The PDK used here is IHP SG13G2 with a modified .lib file: the timing, capacitance and power values were changed, while the .lef, .gds and wire RC files are unchanged. All results below are for the modified .lib, and differ from what the original PDK gives.

--- src/rtl/mux_arb_pkg.sv ---
// mux_arb_pkg: shared types and width helper for the registered arbitrating mux
package mux_arb_pkg;
  typedef enum logic {MODE_SEL, MODE_RR} mode_e;
  localparam int DEF_WIDTH = 5;
  typedef logic [DEF_WIDTH-1:0] word_t;
  function automatic int sel_width(input int n);
    return $clog2(n);
  endfunction
endpackage

--- src/rtl/mux_arb_reg_rr_pick.sv ---
// rr_pick: first valid channel after ptr, searching with wrap-around
module rr_pick #(
  parameter int N = 4,
  parameter int SW = 2
) (
  input  logic [N-1:0]  valid,
  input  logic [SW-1:0] ptr,
  output logic [SW-1:0] idx,
  output logic          found
);
  // scan farthest-first so the nearest valid channel after ptr wins
  always_comb begin
    idx = '0;
    found = 1'b0;
    for (int k = N; k >= 1; k--) begin
      if (valid[(int'(ptr) + k) % N]) begin
        idx = SW'((int'(ptr) + k) % N);
        found = 1'b1;
      end
    end
  end
endmodule

--- src/rtl/mux_arb_reg.sv ---
// mux_arb_reg: N-input registered mux with valid/ready and optional round-robin
module mux_arb_reg
  import mux_arb_pkg::*;
#(
  parameter int WIDTH = 5,
  parameter int N = 4,
  parameter int RR_MODE = 0,
  parameter int SW = sel_width(N)
) (
  input  logic               clk,
  input  logic               rst,
  input  logic [N-1:0]       in_valid,
  input  logic [N*WIDTH-1:0] in_data,
  output logic [N-1:0]       in_ready,
  input  logic [SW-1:0]      sel,
  output logic               out_valid,
  output logic [WIDTH-1:0]   out_data,
  output logic [SW-1:0]      out_src,
  input  logic               out_ready
);
  localparam mode_e MODE = (RR_MODE != 0) ? MODE_RR : MODE_SEL;
  localparam int NS = 1 << SW;
  logic can_load, gnt_ok, load;
  logic [SW-1:0] gnt;
  logic [WIDTH-1:0] pick;
  assign can_load = !out_valid || out_ready;
  assign load = gnt_ok && can_load;
  assign in_ready = (load && !rst) ? N'(1) << gnt : '0;
  assign pick = gnt_ok ? in_data[int'(gnt)*WIDTH +: WIDTH] : '0;
  generate
    if (MODE == MODE_RR) begin : g_rr
      logic [SW-1:0] ptr;
      rr_pick #(.N(N), .SW(SW)) u_pick (
        .valid(in_valid),
        .ptr(ptr),
        .idx(gnt),
        .found(gnt_ok)
      );
      // pointer follows the last channel that actually transferred
      always_ff @(posedge clk or posedge rst)
        if (rst) ptr <= SW'(N - 1);
        else if (load) ptr <= gnt;
    end else begin : g_sel
      logic [NS-1:0] valid_ext;
      assign valid_ext = NS'(in_valid);
      assign gnt = sel;
      assign gnt_ok = valid_ext[sel];
    end
  endgenerate
  // output register: load wins over drain, drain keeps data and source
  always_ff @(posedge clk or posedge rst)
    if (rst) begin
      out_valid <= 1'b0;
      out_data <= '0;
      out_src <= '0;
    end else if (load) begin
      out_valid <= 1'b1;
      out_data <= pick;
      out_src <= gnt;
    end else if (out_ready) out_valid <= 1'b0;
endmodule

--- config.mk ---
export PLATFORM = ihp-sg13g2
export DESIGN_NAME = mux_arb_reg
export DESIGN_NICKNAME = d
export VERILOG_FILES = /design/src/rtl/mux_arb_pkg.sv /design/src/rtl/mux_arb_reg_rr_pick.sv /design/src/rtl/mux_arb_reg.sv
export SDC_FILE = /design/constraint.sdc
export NUM_CORES = 1
export LEC_CHECK = 0
export BUFFER_PORTS_ARGS = -buffer_cell sg13g2_buf_1
export CELL_PAD_IN_SITES_DETAIL_PLACEMENT = 0
export CELL_PAD_IN_SITES_GLOBAL_PLACEMENT = 1
export CORE_AREA = 20 20 83 86
export CTS_CLUSTER_SIZE = 8
export DETAILED_ROUTE_END_ITERATION = 7
export DIE_AREA = 0 0 103 106
export LIB_FILES = /design/modified/sg13g2_stdcell_typ_1p20V_25C.lib
export PLACE_DENSITY_LB_ADDON = 0.1
export SYNTH_ARGS = -nofsm -noshare
export SYNTH_HDL_FRONTEND = slang
export SYNTH_HIERARCHICAL = 1
export SYNTH_SLANG_ARGS = --single-unit
--- constraint.sdc ---
create_clock -name clk -period 1 [get_ports clk]
set_clock_uncertainty 0.2 [all_clocks]
set_input_delay 0.1 -clock clk [delete_from_list [all_inputs] [get_ports clk]]
set_output_delay 0.1 -clock clk [all_outputs]
set_load 0.02 [all_outputs]
--- ihp-sg13g2_excerpts/config.mk ---
# From ihp-sg13g2/config.mk (excerpt)
# The design's config.mk overrides what is set with ?=.
export DONT_USE_CELLS += \
sg13g2_lgcp_1 \
sg13g2_sighold \
sg13g2_slgcp_1 \
sg13g2_dfrbp_2
export MIN_ROUTING_LAYER    ?= Metal2
export MAX_ROUTING_LAYER    ?= Metal5
--- ihp-sg13g2_excerpts/tech.lef ---
# From ihp-sg13g2/lef/sg13g2_tech.lef (excerpt)
LAYER Metal1
  TYPE ROUTING ;
  DIRECTION HORIZONTAL ;
  PITCH 0.42 ;
  WIDTH 0.16 ;
END Metal1
LAYER Metal2
  TYPE ROUTING ;
  DIRECTION VERTICAL ;
  PITCH 0.48 ;
  WIDTH 0.20 ;
END Metal2
LAYER Metal3
  TYPE ROUTING ;
  DIRECTION HORIZONTAL ;
  PITCH 0.42 ;
  WIDTH 0.20 ;
END Metal3
LAYER Metal4
  TYPE ROUTING ;
  DIRECTION VERTICAL ;
  PITCH 0.48 ;
  WIDTH 0.20 ;
END Metal4
LAYER Metal5
  TYPE ROUTING ;
  DIRECTION HORIZONTAL ;
  PITCH 0.42 ;
  WIDTH 0.20 ;
END Metal5
# From ihp-sg13g2/lef/sg13g2_stdcell.lef (excerpt)
SITE CoreSite
  CLASS CORE ;
  SIZE 0.48 BY 3.78 ;
END CoreSite
--- ihp-sg13g2_excerpts/setRC.tcl ---
# From ihp-sg13g2/setRC.tcl (excerpt)
# Resistance in kohm and capacitance in pF, per um of wire. Final timing uses extracted values instead.
set_layer_rc -layer Metal2 -resistance 2.53519E-03 -capacitance 1.69121E-04
set_layer_rc -layer Metal3 -resistance 1.54329E-03 -capacitance 1.82832E-04
set_layer_rc -layer Metal4 -resistance 6.31424E-04 -capacitance 1.66454E-04
set_layer_rc -layer Metal5 -resistance 6.84051E-04 -capacitance 8.57431E-05
set_wire_rc -signal -resistance 2.07259E-03 -capacitance 1.73072E-04
set_wire_rc -clock -resistance 2.48603E-03 -capacitance 1.44812E-04
--- ihp-sg13g2_excerpts/modified/cells.lib ---
/* modified .lib: these are not the original PDK's values */
/* An excerpt, not the whole library; the values are the modified ones that the flow read. Cells:
   for some kinds of gate, the type with the most instances after synthesis (run 1). It also covers
   part of the worst setup path after synthesis (run 1). Delay tables are given for some arcs of
   that path, cut to the rows and columns near its slews and loads. Of an arc's conditions, only
   those that set its delay on the path are kept. The other tables are samples, cut to their first
   index points. Everything else is left out. */
/* /design/modified/sg13g2_stdcell_typ_1p20V_25C.lib (modified) */
library (sg13g2_stdcell_typ_1p20V_25C) {
  delay_model : table_lookup;
  capacitive_load_unit (1,pf);
  leakage_power_unit : "1pW";
  time_unit : "1ns";
  voltage_unit : "1V";
  nom_voltage : 1.2;
  power_lut_template (POWER_7x7ds1) {
    variable_1 : input_transition_time;
    variable_2 : total_output_net_capacitance;
  }
  lu_table_template (TIMING_DELAY_7x7ds1) {
    variable_1 : input_net_transition;
    variable_2 : total_output_net_capacitance;
  }
  power_lut_template (passive_POWER_7x1ds1) {
    variable_1 : input_transition_time;
  }
  cell (sg13g2_buf_1) {
    area : 7.2576;
    pin (X) {
      direction : "output";
      function : "A";
      timing () {
        related_pin : "A";
        timing_sense : positive_unate;
        timing_type : combinational;
        cell_rise (TIMING_DELAY_7x7ds1) {
          index_1 ("0.0186, 0.0966");
          index_2 ("0.039, 0.0648, 0.108");
          values ( \
            "0.108046, 0.156957, 0.238659", \
            "0.131155, 0.179989, 0.261816" \
          );
        }
      }
    }
    pin (A) {
      direction : "input";
      capacitance : 0.00156174;
      rise_capacitance : 0.00158198;
      fall_capacitance : 0.00154149;
    }
  }
  cell (sg13g2_buf_16) {
    area : 45.36;
    cell_leakage_power : 886.65;
    pin (X) {
      direction : "output";
      function : "A";
      internal_power () {
        related_pin : "A";
        rise_power (POWER_7x7ds1) {
          index_1 ("0.0186, 0.0966");
          index_2 ("0.001, 0.3744, 0.624");
          values ( \
            "0.0512732, 0.0570586, 0.0574442", \
            "0.050467, 0.0544825, 0.0558152" \
          );
        }
      }
    }
    pin (A) {
      direction : "input";
      capacitance : 0.0117644;
      rise_capacitance : 0.0119617;
      fall_capacitance : 0.0115672;
    }
  }
  cell (sg13g2_dfrbpq_1) {
    area : 48.9888;
    cell_leakage_power : 342.046;
    pin (Q) {
      direction : "output";
      function : "IQ";
      timing () {
        related_pin : "CLK";
        timing_sense : non_unate;
        timing_type : rising_edge;
        cell_rise (TIMING_DELAY_7x7ds1) {
          index_1 ("0.0186, 0.0966");
          index_2 ("0.001, 0.0234");
          values ( \
            "0.106292, 0.150658", \
            "0.13184, 0.176597" \
          );
        }
      }
    }
    pin (CLK) {
      direction : "input";
      capacitance : 0.00188338;
      rise_capacitance : 0.00201916;
      fall_capacitance : 0.00172498;
      internal_power () {
        rise_power (passive_POWER_7x1ds1) {
          index_1 ("0.0186, 0.0966");
          values ( \
            "0.0117096, 0.0113001" \
          );
        }
      }
    }
    pin (D) {
      direction : "input";
      capacitance : 0.000965342;
      rise_capacitance : 0.00095848;
      fall_capacitance : 0.00097221;
    }
    pin (RESET_B) {
      direction : "input";
      capacitance : 0.00345893;
      rise_capacitance : 0.00346568;
      fall_capacitance : 0.0034533;
    }
    ff (IQ,IQN) {
      clear : "RESET_B'";
      clocked_on : "CLK";
      next_state : "D";
    }
  }
  cell (sg13g2_inv_1) {
    area : 5.4432;
    cell_leakage_power : 54.1828;
    pin (Y) {
      direction : "output";
      function : "!(A)";
      timing () {
        related_pin : "A";
        timing_sense : negative_unate;
        timing_type : combinational;
        cell_rise (TIMING_DELAY_7x7ds1) {
          index_1 ("0.0186, 0.0966, 0.174");
          index_2 ("0.001, 0.0234, 0.039");
          values ( \
            "0.0150122, 0.0619747, 0.09354", \
            "0.0290784, 0.0929867, 0.12581", \
            "0.0361053, 0.117552, 0.154203" \
          );
        }
      }
    }
    pin (A) {
      direction : "input";
      capacitance : 0.00260938;
      rise_capacitance : 0.00265647;
      fall_capacitance : 0.0025623;
    }
  }
  cell (sg13g2_mux2_1) {
    area : 18.144;
    cell_leakage_power : 157.657;
    pin (X) {
      direction : "output";
      function : "(!S*A0)+(S*A1)";
      timing () {
        related_pin : "A1";
        timing_sense : positive_unate;
        timing_type : combinational;
        cell_fall (TIMING_DELAY_7x7ds1) {
          index_1 ("0.0186, 0.0966");
          index_2 ("0.001, 0.0234");
          values ( \
            "0.111543, 0.197533", \
            "0.147976, 0.235103" \
          );
        }
      }
      internal_power () {
        related_pin : "S";
        rise_power (POWER_7x7ds1) {
          index_1 ("0.0186, 0.0966");
          index_2 ("0.001, 0.0234");
          values ( \
            "0.00689835, 0.0071876", \
            "0.00682893, 0.00710351" \
          );
        }
      }
    }
    pin (A0) {
      direction : "input";
      capacitance : 0.00211322;
      rise_capacitance : 0.00214549;
      fall_capacitance : 0.00208094;
    }
    pin (A1) {
      direction : "input";
      capacitance : 0.0021923;
      rise_capacitance : 0.00222444;
      fall_capacitance : 0.00216016;
    }
    pin (S) {
      direction : "input";
      capacitance : 0.00383824;
      rise_capacitance : 0.00387341;
      fall_capacitance : 0.00380306;
    }
  }
  cell (sg13g2_mux4_1) {
    area : 38.1024;
    pin (X) {
      direction : "output";
      function : "(A0*(!S0*!S1))+(A1*(S0*!S1))+(A2*(!S0*S1))+(A3*(S0*S1))";
      timing () {
        related_pin : "S0";
        timing_sense : negative_unate;
        timing_type : combinational;
        when : "(A2 * !A3 * S1)";
        cell_fall (TIMING_DELAY_7x7ds1) {
          index_1 ("0.0966, 0.174");
          index_2 ("0.001, 0.0234");
          values ( \
            "0.269592, 0.362516", \
            "0.298638, 0.39146" \
          );
        }
      }
    }
    pin (A0) {
      direction : "input";
      capacitance : 0.00211462;
      rise_capacitance : 0.00214767;
      fall_capacitance : 0.00208158;
    }
    pin (A1) {
      direction : "input";
      capacitance : 0.0020974;
      rise_capacitance : 0.00212842;
      fall_capacitance : 0.00206639;
    }
    pin (A2) {
      direction : "input";
      capacitance : 0.0021136;
      rise_capacitance : 0.00214533;
      fall_capacitance : 0.00208187;
    }
    pin (A3) {
      direction : "input";
      capacitance : 0.00216054;
      rise_capacitance : 0.00219138;
      fall_capacitance : 0.00212969;
    }
    pin (S0) {
      direction : "input";
      capacitance : 0.00626907;
      rise_capacitance : 0.0074713;
      fall_capacitance : 0.00506684;
    }
    pin (S1) {
      direction : "input";
      capacitance : 0.00381372;
      rise_capacitance : 0.00385571;
      fall_capacitance : 0.00377173;
    }
  }
  cell (sg13g2_nand3_1) {
    area : 9.072;
    cell_leakage_power : 47.0798;
    pin (Y) {
      direction : "output";
      function : "!(A*B*C)";
      timing () {
        related_pin : "A";
        timing_sense : negative_unate;
        timing_type : combinational;
        cell_rise (TIMING_DELAY_7x7ds1) {
          index_1 ("0.0186, 0.0966, 0.174");
          index_2 ("0.001, 0.0234");
          values ( \
            "0.0174206, 0.0607833", \
            "0.0335201, 0.0900102", \
            "0.0415089, 0.113236" \
          );
        }
      }
    }
    pin (A) {
      direction : "input";
      capacitance : 0.00218863;
      rise_capacitance : 0.00221596;
      fall_capacitance : 0.00216129;
    }
    pin (B) {
      direction : "input";
      capacitance : 0.00228721;
      rise_capacitance : 0.00236733;
      fall_capacitance : 0.00220709;
    }
    pin (C) {
      direction : "input";
      capacitance : 0.00226417;
      rise_capacitance : 0.00235619;
      fall_capacitance : 0.00217215;
    }
  }
  cell (sg13g2_nor4_1) {
    area : 10.8864;
    cell_leakage_power : 72.8261;
    pin (Y) {
      direction : "output";
      function : "!(A+B+C+D)";
      timing () {
        related_pin : "A";
        timing_sense : negative_unate;
        timing_type : combinational;
        cell_rise (TIMING_DELAY_7x7ds1) {
          index_1 ("0.0186, 0.0966");
          index_2 ("0.001, 0.0234, 0.039");
          values ( \
            "0.0822677, 0.271647, 0.401839", \
            "0.100224, 0.290158, 0.420679" \
          );
        }
      }
    }
    pin (A) {
      direction : "input";
      capacitance : 0.00212059;
      rise_capacitance : 0.0020962;
      fall_capacitance : 0.00214497;
    }
    pin (B) {
      direction : "input";
      capacitance : 0.00213213;
      rise_capacitance : 0.00212565;
      fall_capacitance : 0.00213861;
    }
    pin (C) {
      direction : "input";
      capacitance : 0.00211035;
      rise_capacitance : 0.00212018;
      fall_capacitance : 0.00210052;
    }
    pin (D) {
      direction : "input";
      capacitance : 0.00201114;
      rise_capacitance : 0.00207637;
      fall_capacitance : 0.00194592;
    }
  }
  cell (sg13g2_o21ai_1) {
    area : 9.072;
    cell_leakage_power : 72.1848;
    pin (Y) {
      direction : "output";
      function : "!((A1+A2)*B1)";
      timing () {
        related_pin : "A1";
        timing_sense : negative_unate;
        timing_type : combinational;
        cell_rise (TIMING_DELAY_7x7ds1) {
          index_1 ("0.0186, 0.0966");
          index_2 ("0.001, 0.0234, 0.039");
          values ( \
            "0.0655047, 0.219154, 0.324364", \
            "0.0934413, 0.250911, 0.356399" \
          );
        }
      }
    }
    pin (A1) {
      direction : "input";
      capacitance : 0.00286582;
      rise_capacitance : 0.00294455;
      fall_capacitance : 0.00278708;
    }
    pin (A2) {
      direction : "input";
      capacitance : 0.00283951;
      rise_capacitance : 0.00299841;
      fall_capacitance : 0.00268061;
    }
    pin (B1) {
      direction : "input";
      capacitance : 0.00272819;
      rise_capacitance : 0.00280468;
      fall_capacitance : 0.00265169;
    }
  }
}
Results with the modified .lib:
== After elaboration in Yosys (flattened, before gate mapping) ==
Index checks and enable logic that the tools add are counted.
Word-level totals
  word-level logic and storage cells: 19
  register bits: 8
Operators by class
  magnitude comparators: 1
  shift operators: 2
  reductions and logical operators: 6
  multipliers: 1
  mux-type cells: 6
Operator list (count)
  $shiftx 20x6->5: 1
  $mul 2x3->5 const B: 1
  $mux 5: 1
  $mux 4: 1
  $shl 1x2->4 const A: 1
  $lt 2x3->1 const B: 1
  $mux 1: 3
  $bmux 1 s2: 1
  $logic_and 1x1->1: 2
  $logic_not 1->1: 2
  $reduce_bool 2->1: 1
  $logic_or 1x1->1: 1

== Depth between registers and ports, before layout ==
Gate-level depths: netlist (run 1).
  word-level depth: 5
  depth in mapped cells: 5

== Worst setup path before layout (run 1) ==
Ideal clock, no wire load.
  path type: input -> register
  start point: input port sel[1]
  end point: register out_data[1]
  slack: 0.104 ns
  data required time: 0.716 ns
  stages: 3
  arrival: 0.612 ns
  path through: buf_1 mux4_1 mux2_1
On the way
  longest elaborated chain between the ends: 3
  elaborated cells on any way between the ends: 6
  those cells by class: mul (1); shift (1); mux (3); reduce/logical (1)
RTL lines
  start: declaration: line mux_arb_reg.sv:15  | input logic [SW-1:0] sel,
  $mul 2x3->5 / $bmux 1 s2 (equally long branches): line mux_arb_reg.sv:29, mux_arb_reg.sv:47
  $shiftx 20x6->5 / $mux 1 (equally long branches): line mux_arb_reg.sv:29, mux_arb_reg.sv:47
  $mux 5 / $logic_and 1x1->1 (equally long branches): line mux_arb_reg.sv:29, mux_arb_reg.sv:27
  end signal: assignment: line mux_arb_reg.sv:58  | out_data <= pick;
  end: declaration: line mux_arb_reg.sv:17  | output logic [WIDTH-1:0] out_data,
Several ways; a longest one is shown, not always the timed one. The select of a mux whose other input is x is not followed.
A chain may end at the register's enable or synchronous reset.

== Worst setup path in the final report (run 1) ==
  start point: input port sel[0]
  end point: output port in_ready[2]
On the way
  longest elaborated chain between the ends: 5
  elaborated cells on any way between the ends: 6
  those cells by class: shift (1); mux (3); reduce/logical (2)
RTL lines
  $bmux 1 s2: line mux_arb_reg.sv:47  | assign gnt_ok = valid_ext[sel];
  $mux 1 (implied by the code): line mux_arb_reg.sv:47
  $logic_and 1x1->1: line mux_arb_reg.sv:27  | assign load = gnt_ok && can_load;
  $logic_and 1x1->1: line mux_arb_reg.sv:28  | assign in_ready = (load && !rst) ? N'(1) << gnt : '0;
  $mux 4 (*): line mux_arb_reg.sv:28
  end: declaration: line mux_arb_reg.sv:14  | output logic [N-1:0] in_ready,
Every way passes the cells marked *; elsewhere a longest branch is shown, timed or not. The select of a mux whose other input is x is not followed.

== Use of the excerpt's cells after synthesis (run 1) ==
Cells by type
  dfrbpq_1: count 8, total area 391.9 um2
  mux2_1: count 8, total area 145.2 um2
  mux4_1: count 5, total area 190.5 um2
  nor4_1: count 4, total area 43.5 um2
  inv_1: count 3, total area 16.3 um2
  nand3_1: count 2, total area 18.1 um2
  buf_16: count 1, total area 45.4 um2
  o21ai_1: count 1, total area 9.1 um2
  buf_1: count 1, total area 7.3 um2
  types not in the excerpt (4): count 6, total area 54.4 um2
  total: count 39, total area 921.7 um2

== Worst setup path after synthesis (run 1), arc by arc ==
Ideal clock, no wire load.
Launch
  path type: input -> register
  input arrival: 0.1000 ns
Arcs
  buf_1: pins A->X, edges rise->rise, input transition 0.0000 ns, load capacitance 0.0413 pF, arc delay 0.1070 ns, arrival at the output 0.2070 ns
  mux4_1: pins S0->X, edges rise->fall, input transition 0.1196 ns, load capacitance 0.0022 pF, arc delay 0.2830 ns, arrival at the output 0.4900 ns
  mux2_1: pins A1->X, edges fall->fall, input transition 0.0421 ns, load capacitance 0.0010 pF, arc delay 0.1224 ns, arrival at the output 0.6124 ns
End of the path
  arrival: 0.6124 ns
  data required time: 0.7164 ns
  slack: 0.1040 ns

Results with the modified .lib:
==> flow_results.org, run 1 <==
** Status
- The flow ran to the end, and the final reports show no timing, DRC or antenna violations.

** STA
- The number of max-fanout violations in the final report is 0.
- Setup repair after global routing missed its margin :: no
- The hold violation count in the final report was 0.
- Derived from the worst setup path, the maximum achievable clock frequency is 1.10 GHz.
- The final critical path takes up 90.6% of the cycle.
- Max_slew headroom :: between 90% and 100%
- At the pin with the least slew margin, the transition time is 0.128 ns.
- After routing, the total negative slack on setup checks comes to 0 ns.
- The clock period could shrink to 0.906 ns.
- Worst hold slack across all endpoints :: 0.0466 ns
- Max-slew violation count :: 0
- Final setup violation count :: 0

** Worst setup path
- Cells along the critical path :: buf_1 > mux2_1 > nand3_1 > nor4_1 > buf_1
- The startpoint identified for the worst register-to-register timing path is out_valid$_DFFE_PP0P_.
- For the worst flop-to-flop path, the logic depth is 4.
- Worst-path cell with the longest stage delay :: sg13g2_mux2_1
- Worst setup path start :: sel[0]
- Counting stages on the worst path, the most repeated cell is sg13g2_buf_1.
- Across all register-to-register paths, the minimum setup slack is 0.23 ns.
- The worst register-to-register path ends at out_data[4]$_DFFE_PP0P_.
- In this run the worst setup path terminates at in_ready[2].
- The worst setup path is launched from an input port.
- CP arrival :: 0.61 ns
- Data on the critical path is required at its endpoint by 0.70 ns.
- STA classifies the critical path endpoint as an output pin.
- Category of the most critical setup path :: input port to output pin
- In this design, the stage delay of the slowest critical-path cell is 0.15 ns.
- Along the worst path, the maximum fanout reaches 4.

** Detailed routing
- Count of TritonRoute iterations in the first routing pass :: 2
- Across all layers, the routed design uses roughly 460 vias.
- Routed length per instance :: a little under 30 µm
- Using the TritonRoute via totals, the vias-per-cell ratio works out to approximately 5.3.
- Aggregate routed wire length :: between 2000 and 3000 µm
- Total DRC errors in the routed layout :: 0
- Number of nets with antenna violations after detailed routing :: 0
- First DRT Iteration DRCs :: 14

** GRT
- Across every metal layer, demand over resource in global routing totals 3.45%.
- Global-route wire length before repair :: 3920 µm
- The via count of the first global-routing pass came to 558.
- Entering global routing, the biggest net connects 9 pins.
- Congestion Overflow GR :: 0
- Initial antenna violation count :: 0

** Synthesis
- The number of nets handed over by synthesis was 68.
- Combinational family with the most area after synthesis :: multiplexers
- The synthesized design contains 8 register bits.
- The number of different library cells used by synthesis comes to 13.
- In this run the biggest area consumer among cell types represents 42.5% of the synthesized area.
- Yosys synthesis warning count :: 3
- Fraction of the mapped netlist area in compound gates :: 0.984%
- The most used flip-flop cell after synthesis is sg13g2_dfrbpq_1.
- Synthesis produced a netlist whose cell count is 39.
- Ranked by instance count, the synthesized netlist is headed by 8 x sg13g2_dfrbpq_1, 8 x sg13g2_mux2_1, 5 x sg13g2_mux4_1.
- Yosys top cell by area :: sg13g2_dfrbpq_1
- The synthesized netlist devotes 0% of its cell area to XOR and XNOR gates.
- Of the total synthesized cell area, the portion taken by AND, OR, NAND and NOR gates is 12.6%.
- Synthesized area per cell :: 23.6 µm²
- Multiplexer share of the synthesized area :: 36.4%
- Sequential cells were found to cover 42.5% of the synthesized design area.
- Yosys attributes the largest share of cell area to sg13g2_dfrbpq_1 43%, sg13g2_mux4_1 21%, sg13g2_mux2_1 16%.
- In this run the cell area of the synthesized design comes to 922 µm².

** Power and ir drop
- Of the total power, registers draw between 60% and 70%.
- Combinational share of power :: between 20% and 30%
- Total power density per cell area :: 685 mW/mm²
- Part of the power in the clock network :: a little over a tenth
- Internal power comes to between 600 and 700 µW.
- Switch Pwr :: 173 µW
- Across the VDD grid, the largest voltage drop is 0.00186 V.
- Net Sw Frac :: about a fifth
- Summed over all cells, the static leakage comes to 0.181 µW.

** Hold path
- Worst hold-check path type :: input port to register

** Layout
- The net count of the finished layout is between 100 and 150.
- In the final layout, the share of cells above drive strength 1 is under 10%.
- Compared with the post-synthesis result, the final layout area differs by 36.2%.
- The layout has between 200 and 300 filler cells.
- Area of the multi-input gates :: 461 µm²
- Non-filler cells in the finished layout :: 87
- Number of diodes :: 0
- Register Area :: 392 µm²

** Floorplan
- Initial core utilization :: 24.4%
- 41 I/O pins were placed.
- Floorplan die height :: between 100 and 150 µm
- For this floorplan the total number of well-tap instances is 0.
- The initialized floorplan defines 16 standard-cell rows.
- The total area inside the core boundary comes to 0.00377 mm².
- The die is 103 µm wide.
- The floorplan step defined a die boundary enclosing ~0.011 mm².

** Place
- Global placement routability congestion :: 0.568
- The count of buffers added on input and output ports is 40.
- Detailed placement ended at an HPWL of ~2200 µm.
- The number of placed instances, taps included, is 82.

** Clocking
- TritonCTS Buffers :: 3
- Once the clock tree was built, the resizer swapped 0 gates to a different size.
- Clock net sink count :: 8
- Clock-pin slew was measured on the worst setup and hold paths at ~0.03 ns.
- The clock passes through at most 2 buffers.
- Post-CTS timing repair inserted 0 buffers for setup.
- The tree is rooted in a sg13g2_buf_2.
- TritonCTS built the clock tree.
- H-tree depth :: 1
- The clock reaches the later pin of the worst-skew pair after 0.09 ns.

** Job
- The tool flagged a number of max-cap violations equal to 0.
==> power groups by stage <==
stage / Sequential, µW / Clock, µW / Combinational (µW)
6_report: 571 / 92.9 / 196
5_1_grt: 579 / 112 / 221
4_1_cts: 573 / 96.9 / 204
3_5_place_dp: 576 / 0 / 194
3_3_place_gp: 578 / 0 / 194
2_1_floorplan: 617 / 0 / 82.8
==> area by class of cell <==
| cell class | instances | share of cell area, % |
|---|---|---|
| multi-input cells | 26 | 36.7 |
| repair buffers | 47 | 28.6 |
| inverters | 3 | 1.30 |
| clock buffers | 3 | 2.17 |
| flip-flops and latches | 8 | 31.2 |
==> worst min path at each step <==
stage / start / endpoint / depth (start not counted)
CTS: out_ready / out_src[1]$_DFFE_PP0P_ / 5
global placement: out_src[1]$_DFFE_PP0P_ / out_src[1]$_DFFE_PP0P_ / 2
floorplan: out_ready / out_valid$_DFFE_PP0P_ / 2
finish: out_ready / out_src[1]$_DFFE_PP0P_ / 5
global route: out_src[0]$_DFFE_PP0P_ / out_src[0]$_DFFE_PP0P_ / 1
detailed placement: out_src[1]$_DFFE_PP0P_ / out_src[1]$_DFFE_PP0P_ / 2
==> cell families (layout without fill, tap and decap cells) <==
kind of cell           after synthesis  after routing
AO/OA/AOI/OAI                        1              1
multiplexers                        13             13
flip-flops                           8              8
buffers and inverters                5             53
AND/OR/NAND/NOR                     12             12
==> critical path, delay by kind of cell <==
| kind | cells | cell delay (ns) |
|---|---|---|
| AND/OR/NAND/NOR | 2 | 0.21 |
| multiplexers | 1 | 0.15 |
| buffers and inverters | 2 | 0.15 |
==> layout by cell type, fill, tap and decap left out <==
master and n:
sg13g2_dfrbpq_1 8, sg13g2_mux2_1 8, sg13g2_buf_1 45, sg13g2_o21ai_1 1, sg13g2_nand2_1 2, sg13g2_nand2b_2 1, sg13g2_inv_1 3, sg13g2_dlygate4sd3_1 2
sg13g2_buf_2 3, sg13g2_nand2_2 1, sg13g2_nor2_1 2, sg13g2_nand3_1 2, sg13g2_mux4_1 5, sg13g2_nor4_1 4
==> registers in the layout, indices dropped and copies added, names as in the netlist <==
name and count:
out_data 5, out_src 2, out_valid 1
==> per-stage QoR <==
| step | worst slack (ns) | utilization [%] | cell area (µm²) | power, µW |
|---|---|---|---|---|
| global placement | 0.0361 | 31.7 | 1200 | 771 |
| CTS | 0.0829 | 33.3 | 1260 | 874 |
| finish | 0.0944 | 33.3 | 1260 | 860 |
| global route | 0.00996 | 33.3 | 1260 | 912 |
| detailed placement | 0.0382 | 31.7 | 1200 | 771 |
| floorplan | 0.104 | - | 922 | 700 |
==> repair_timing <==
item                                    in CTS  in global routing
endpoints found under the setup margin       0                  0
endpoints found under the hold margin        2                  0
hold buffers                                 2                  0
==> routing by layer <==
metal / vias to the layer above / track usage [%] / routed length [µm]
Metal1: 256 / - / -
Metal2: 203 / 8.28 / 1270
Metal3: 4 / 5.86 / 1230
Metal4: 0 / 0 / 13
Metal5: - / 0 / 0
(Power assumes the default switching activity.)
==> inputs of run 2 (changes only) <==
--- a/config.mk
+++ b/config.mk
@@ -12,8 +12,9 @@
 export CTS_CLUSTER_SIZE = 8
 export DETAILED_ROUTE_END_ITERATION = 7
 export DIE_AREA = 0 0 103 106
+export GPL_TIMING_DRIVEN = 0
 export LIB_FILES = /design/modified/sg13g2_stdcell_typ_1p20V_25C.lib
-export PLACE_DENSITY_LB_ADDON = 0.1
+export PLACE_DENSITY = 0.72
 export SYNTH_ARGS = -nofsm -noshare
 export SYNTH_HDL_FRONTEND = slang
 export SYNTH_HIERARCHICAL = 1
Results with the modified .lib:
==> flow_results.org, run 2 (synthesis gave the netlist of run 1 again) <==
** Worst setup path
- Data required time of the critical path :: roughly 0.70 ns
- The number of buffers and inverters on the critical path is 5.
- Cells along the critical path :: buf_2 > buf_16 > buf_8 > mux2_1 > nand3_1 > buf_2 > nor4_2 > buf_2
- Reg-to-Reg End :: out_data[1]$_DFFE_PP0P_
- Data on the critical path arrives at its endpoint at 0.66 ns.
- Longest individual stage delay on the worst path :: 0.15 ns
- The worst setup path is launched from an input port.
- In this run the worst path has a maximum fanout of 8.
- The critical path crosses 8 cells after its start point.
- CP Capture Type :: output pin
- The most numerous cell type found on the critical path is sg13g2_buf_2.
- Worst Setup EP :: in_ready[1]
- The worst register-to-register path has a depth of 5.
- Worst R2R Start :: out_valid$_DFFE_PP0P_
- Across all register-to-register paths, the minimum setup slack is approximately 0.22 ns.
- Worst-path cell with the longest stage delay :: sg13g2_mux2_1
- Worst setup path start :: sel[0]
- Category of the most critical setup path :: input port to output pin
- Worst path top cell family by delay :: buffers and inverters

** STA
- The number of max-fanout violations in the final report was 0.
- Worst Max-Slew Pin Slew :: 0.128 ns
- Setup repair after global routing missed its margin :: no
- Headroom to the max-slew limit came out at between 90% and 100%.
- Counting I/O delays and the setup requirement, the final critical path takes around 0.96 ns.
- Fin crit share :: 95.9%
- Top achievable clock speed :: 1.04 GHz
- Final setup violation count :: 0
- Final Hold Violating Endpoints :: 0
- Max-slew violation count :: 0

** Floorplan
- Core area :: 0.00377 mm²
- Number of cell rows :: 16
- From left edge to right edge, the die measures 103 µm.
- Die area :: 0.0109 mm²
- In this run the vertical extent of the chip is between 100 and 150 µm.
- Number of placed I/O pins :: 41
- Once the floorplan was initialized, standard cells occupied 24.4% of the core.
- Tap Count :: 0

** Detailed routing
- Metal3 Wirelength :: 1320 µm
- Number of nets with antenna violations after detailed routing :: 0
- Detailed routing inserted a total of 446 vias.
- Number of vias per cell after detailed routing :: between 5 and 6
- After detailed routing, the wire length on Metal2 is 1220 µm.
- First DRT Iteration DRCs :: 26
- Aggregate routed wire length :: 2550 µm
- The first TritonRoute pass finished after 3 iterations.
- Total DRC errors in the routed layout :: 0
- Dividing the detail-routed wire length by the instance count gives 29.3 µm.
- Routed Metal4 length :: ~10 µm

** Clocking
- Clock net sink count :: 8
- Clock network latency to the later pin of the worst-skew pair :: 0.09 ns
- Clock buffer depth :: 2
- After clock tree synthesis, the clock-pin slew on the worst setup and hold paths is 0.03 ns.
- TritonCTS built the clock tree.
- The root buffer cell chosen for the clock tree is sg13g2_buf_2.
- TritonCTS Buffers :: 3
- H-tree depth :: 1

** GRT
- The first global-routing pass estimated approximately 3800 µm of wire.
- The via count of the first global-routing pass came to 530.
- After global routing the overflow that remains totals 0.
- Across every metal layer, demand over resource in global routing totals 3.35%.
- Maximum number of pins on one net before global-route repair :: 9
- Initial antenna violation count :: 0

** Layout
- Commonest cells after routing, fill and taps aside :: 39 x sg13g2_buf_1, 8 x sg13g2_mux2_1, 8 x sg13g2_dfrbpq_1
- Top flop regs :: out_data (5), out_src (2), out_valid (1)
- The final layout contains 118 nets.
- Non-filler cells in the finished layout :: between 80 and 90
- out_data holds more flip-flops than any other register.
- Most frequent standard cell in the layout excluding fill and tap cells :: sg13g2_buf_1
- The finished cells cover approximately 0.0013 mm².
- Max FFs per register :: 5
- Compared with the post-synthesis result, the final layout area differs by 45.3%.
- Cells fill 35.5% of the core in the end.
- Number of diodes :: 0
- Fraction of layout cells with a size suffix above 1 :: 14.9%

** Place
- Including well taps, the total number of placed cells is 80.
- Post-DP HPWL :: 2190 µm
- Port buffering added 39 buffers.
- At the end of routability-driven placement, the weighted congestion stood at 0.565.
- After detailed placement, the total cell area comes to 0.00122 mm².

** Power and ir drop
- IR Drop Worst-Case VDD :: about 0.0009 V
- Total power density per cell area :: 650 mW/mm²
- Leakage power :: 0.178 µW

** Status
- Status :: finished clean

** Hold path
- In this run the worst hold path is classified as input port to register.

** Job
- Max Cap Viol :: 0
[run 2: cell types whose count changed in the layout (fill, tap and decap cells not counted)]
cell           change
sg13g2_nor4_1      -2
sg13g2_nor4_2      +2
sg13g2_buf_1       -6
sg13g2_buf_16      +1
sg13g2_buf_8       +1
sg13g2_buf_2       +4
[run 2: report_power, final]
part | total, µW | switching (µW) | internal [µW]
combinational | 209 | 109 | 100
sequential | 569 | 16.2 | 553
clock | 91.2 | 49.8 | 41.2
[run 2: worst min-delay path by stage]
stage / depth (start not counted) / start / endpoint
floorplan: 2 / out_ready / out_valid$_DFFE_PP0P_
CTS: 4 / out_ready / out_src[1]$_DFFE_PP0P_
finish: 4 / out_ready / out_src[1]$_DFFE_PP0P_
global route: 4 / out_ready / out_src[1]$_DFFE_PP0P_
detailed placement: 2 / out_src[1]$_DFFE_PP0P_ / out_src[1]$_DFFE_PP0P_
global placement: 2 / out_src[1]$_DFFE_PP0P_ / out_src[1]$_DFFE_PP0P_
[run 2: cell type report]
class	count	area (µm²)
buffer	2	52.6
multi-input combinational	26	483
clock buffer	3	27.2
timing repair buffer	45	368
fill	260	2430
sequential	8	392
inverter	3	16.3
[run 2: stage by stage]
stage | power [µW] | hold slack [ns] | worst slack [ns] | TNS (ns)
floorplan | 700 | 0.00319 | 0.104 | 0
global placement | 769 | -0.0249 | -0.00972 | -0.0513
detailed placement | 775 | -0.0206 | -0.175 | -1.20
CTS | 880 | 0.00504 | 0.00947 | 0
global route | 919 | 0.0198 | 0.00314 | 0
finish | 870 | 0.0108 | 0.0409 | 0
[run 2: timing repair]
action                                  4_1_cts  5_1_grt
gates resized for setup                       4        4
endpoints found under the setup margin        8        8
hold endpoints to repair                      2        0
setup buffers                                 2        0
pin swaps                                     1        0
hold buffers                                  2        0
[run 2: worst min-delay path, stage by stage]
cell	delay [ns]
sg13g2_buf_1	0.03
sg13g2_nand2b_2	0.07
sg13g2_nand3_1	0.05
sg13g2_nand2_1	0.03
[run 2: layer usage]
metal,global-route usage [%],part of all wire [%]
Metal5,0,0
Metal4,0,0.39
Metal3,6.32,52
Metal2,7.17,48
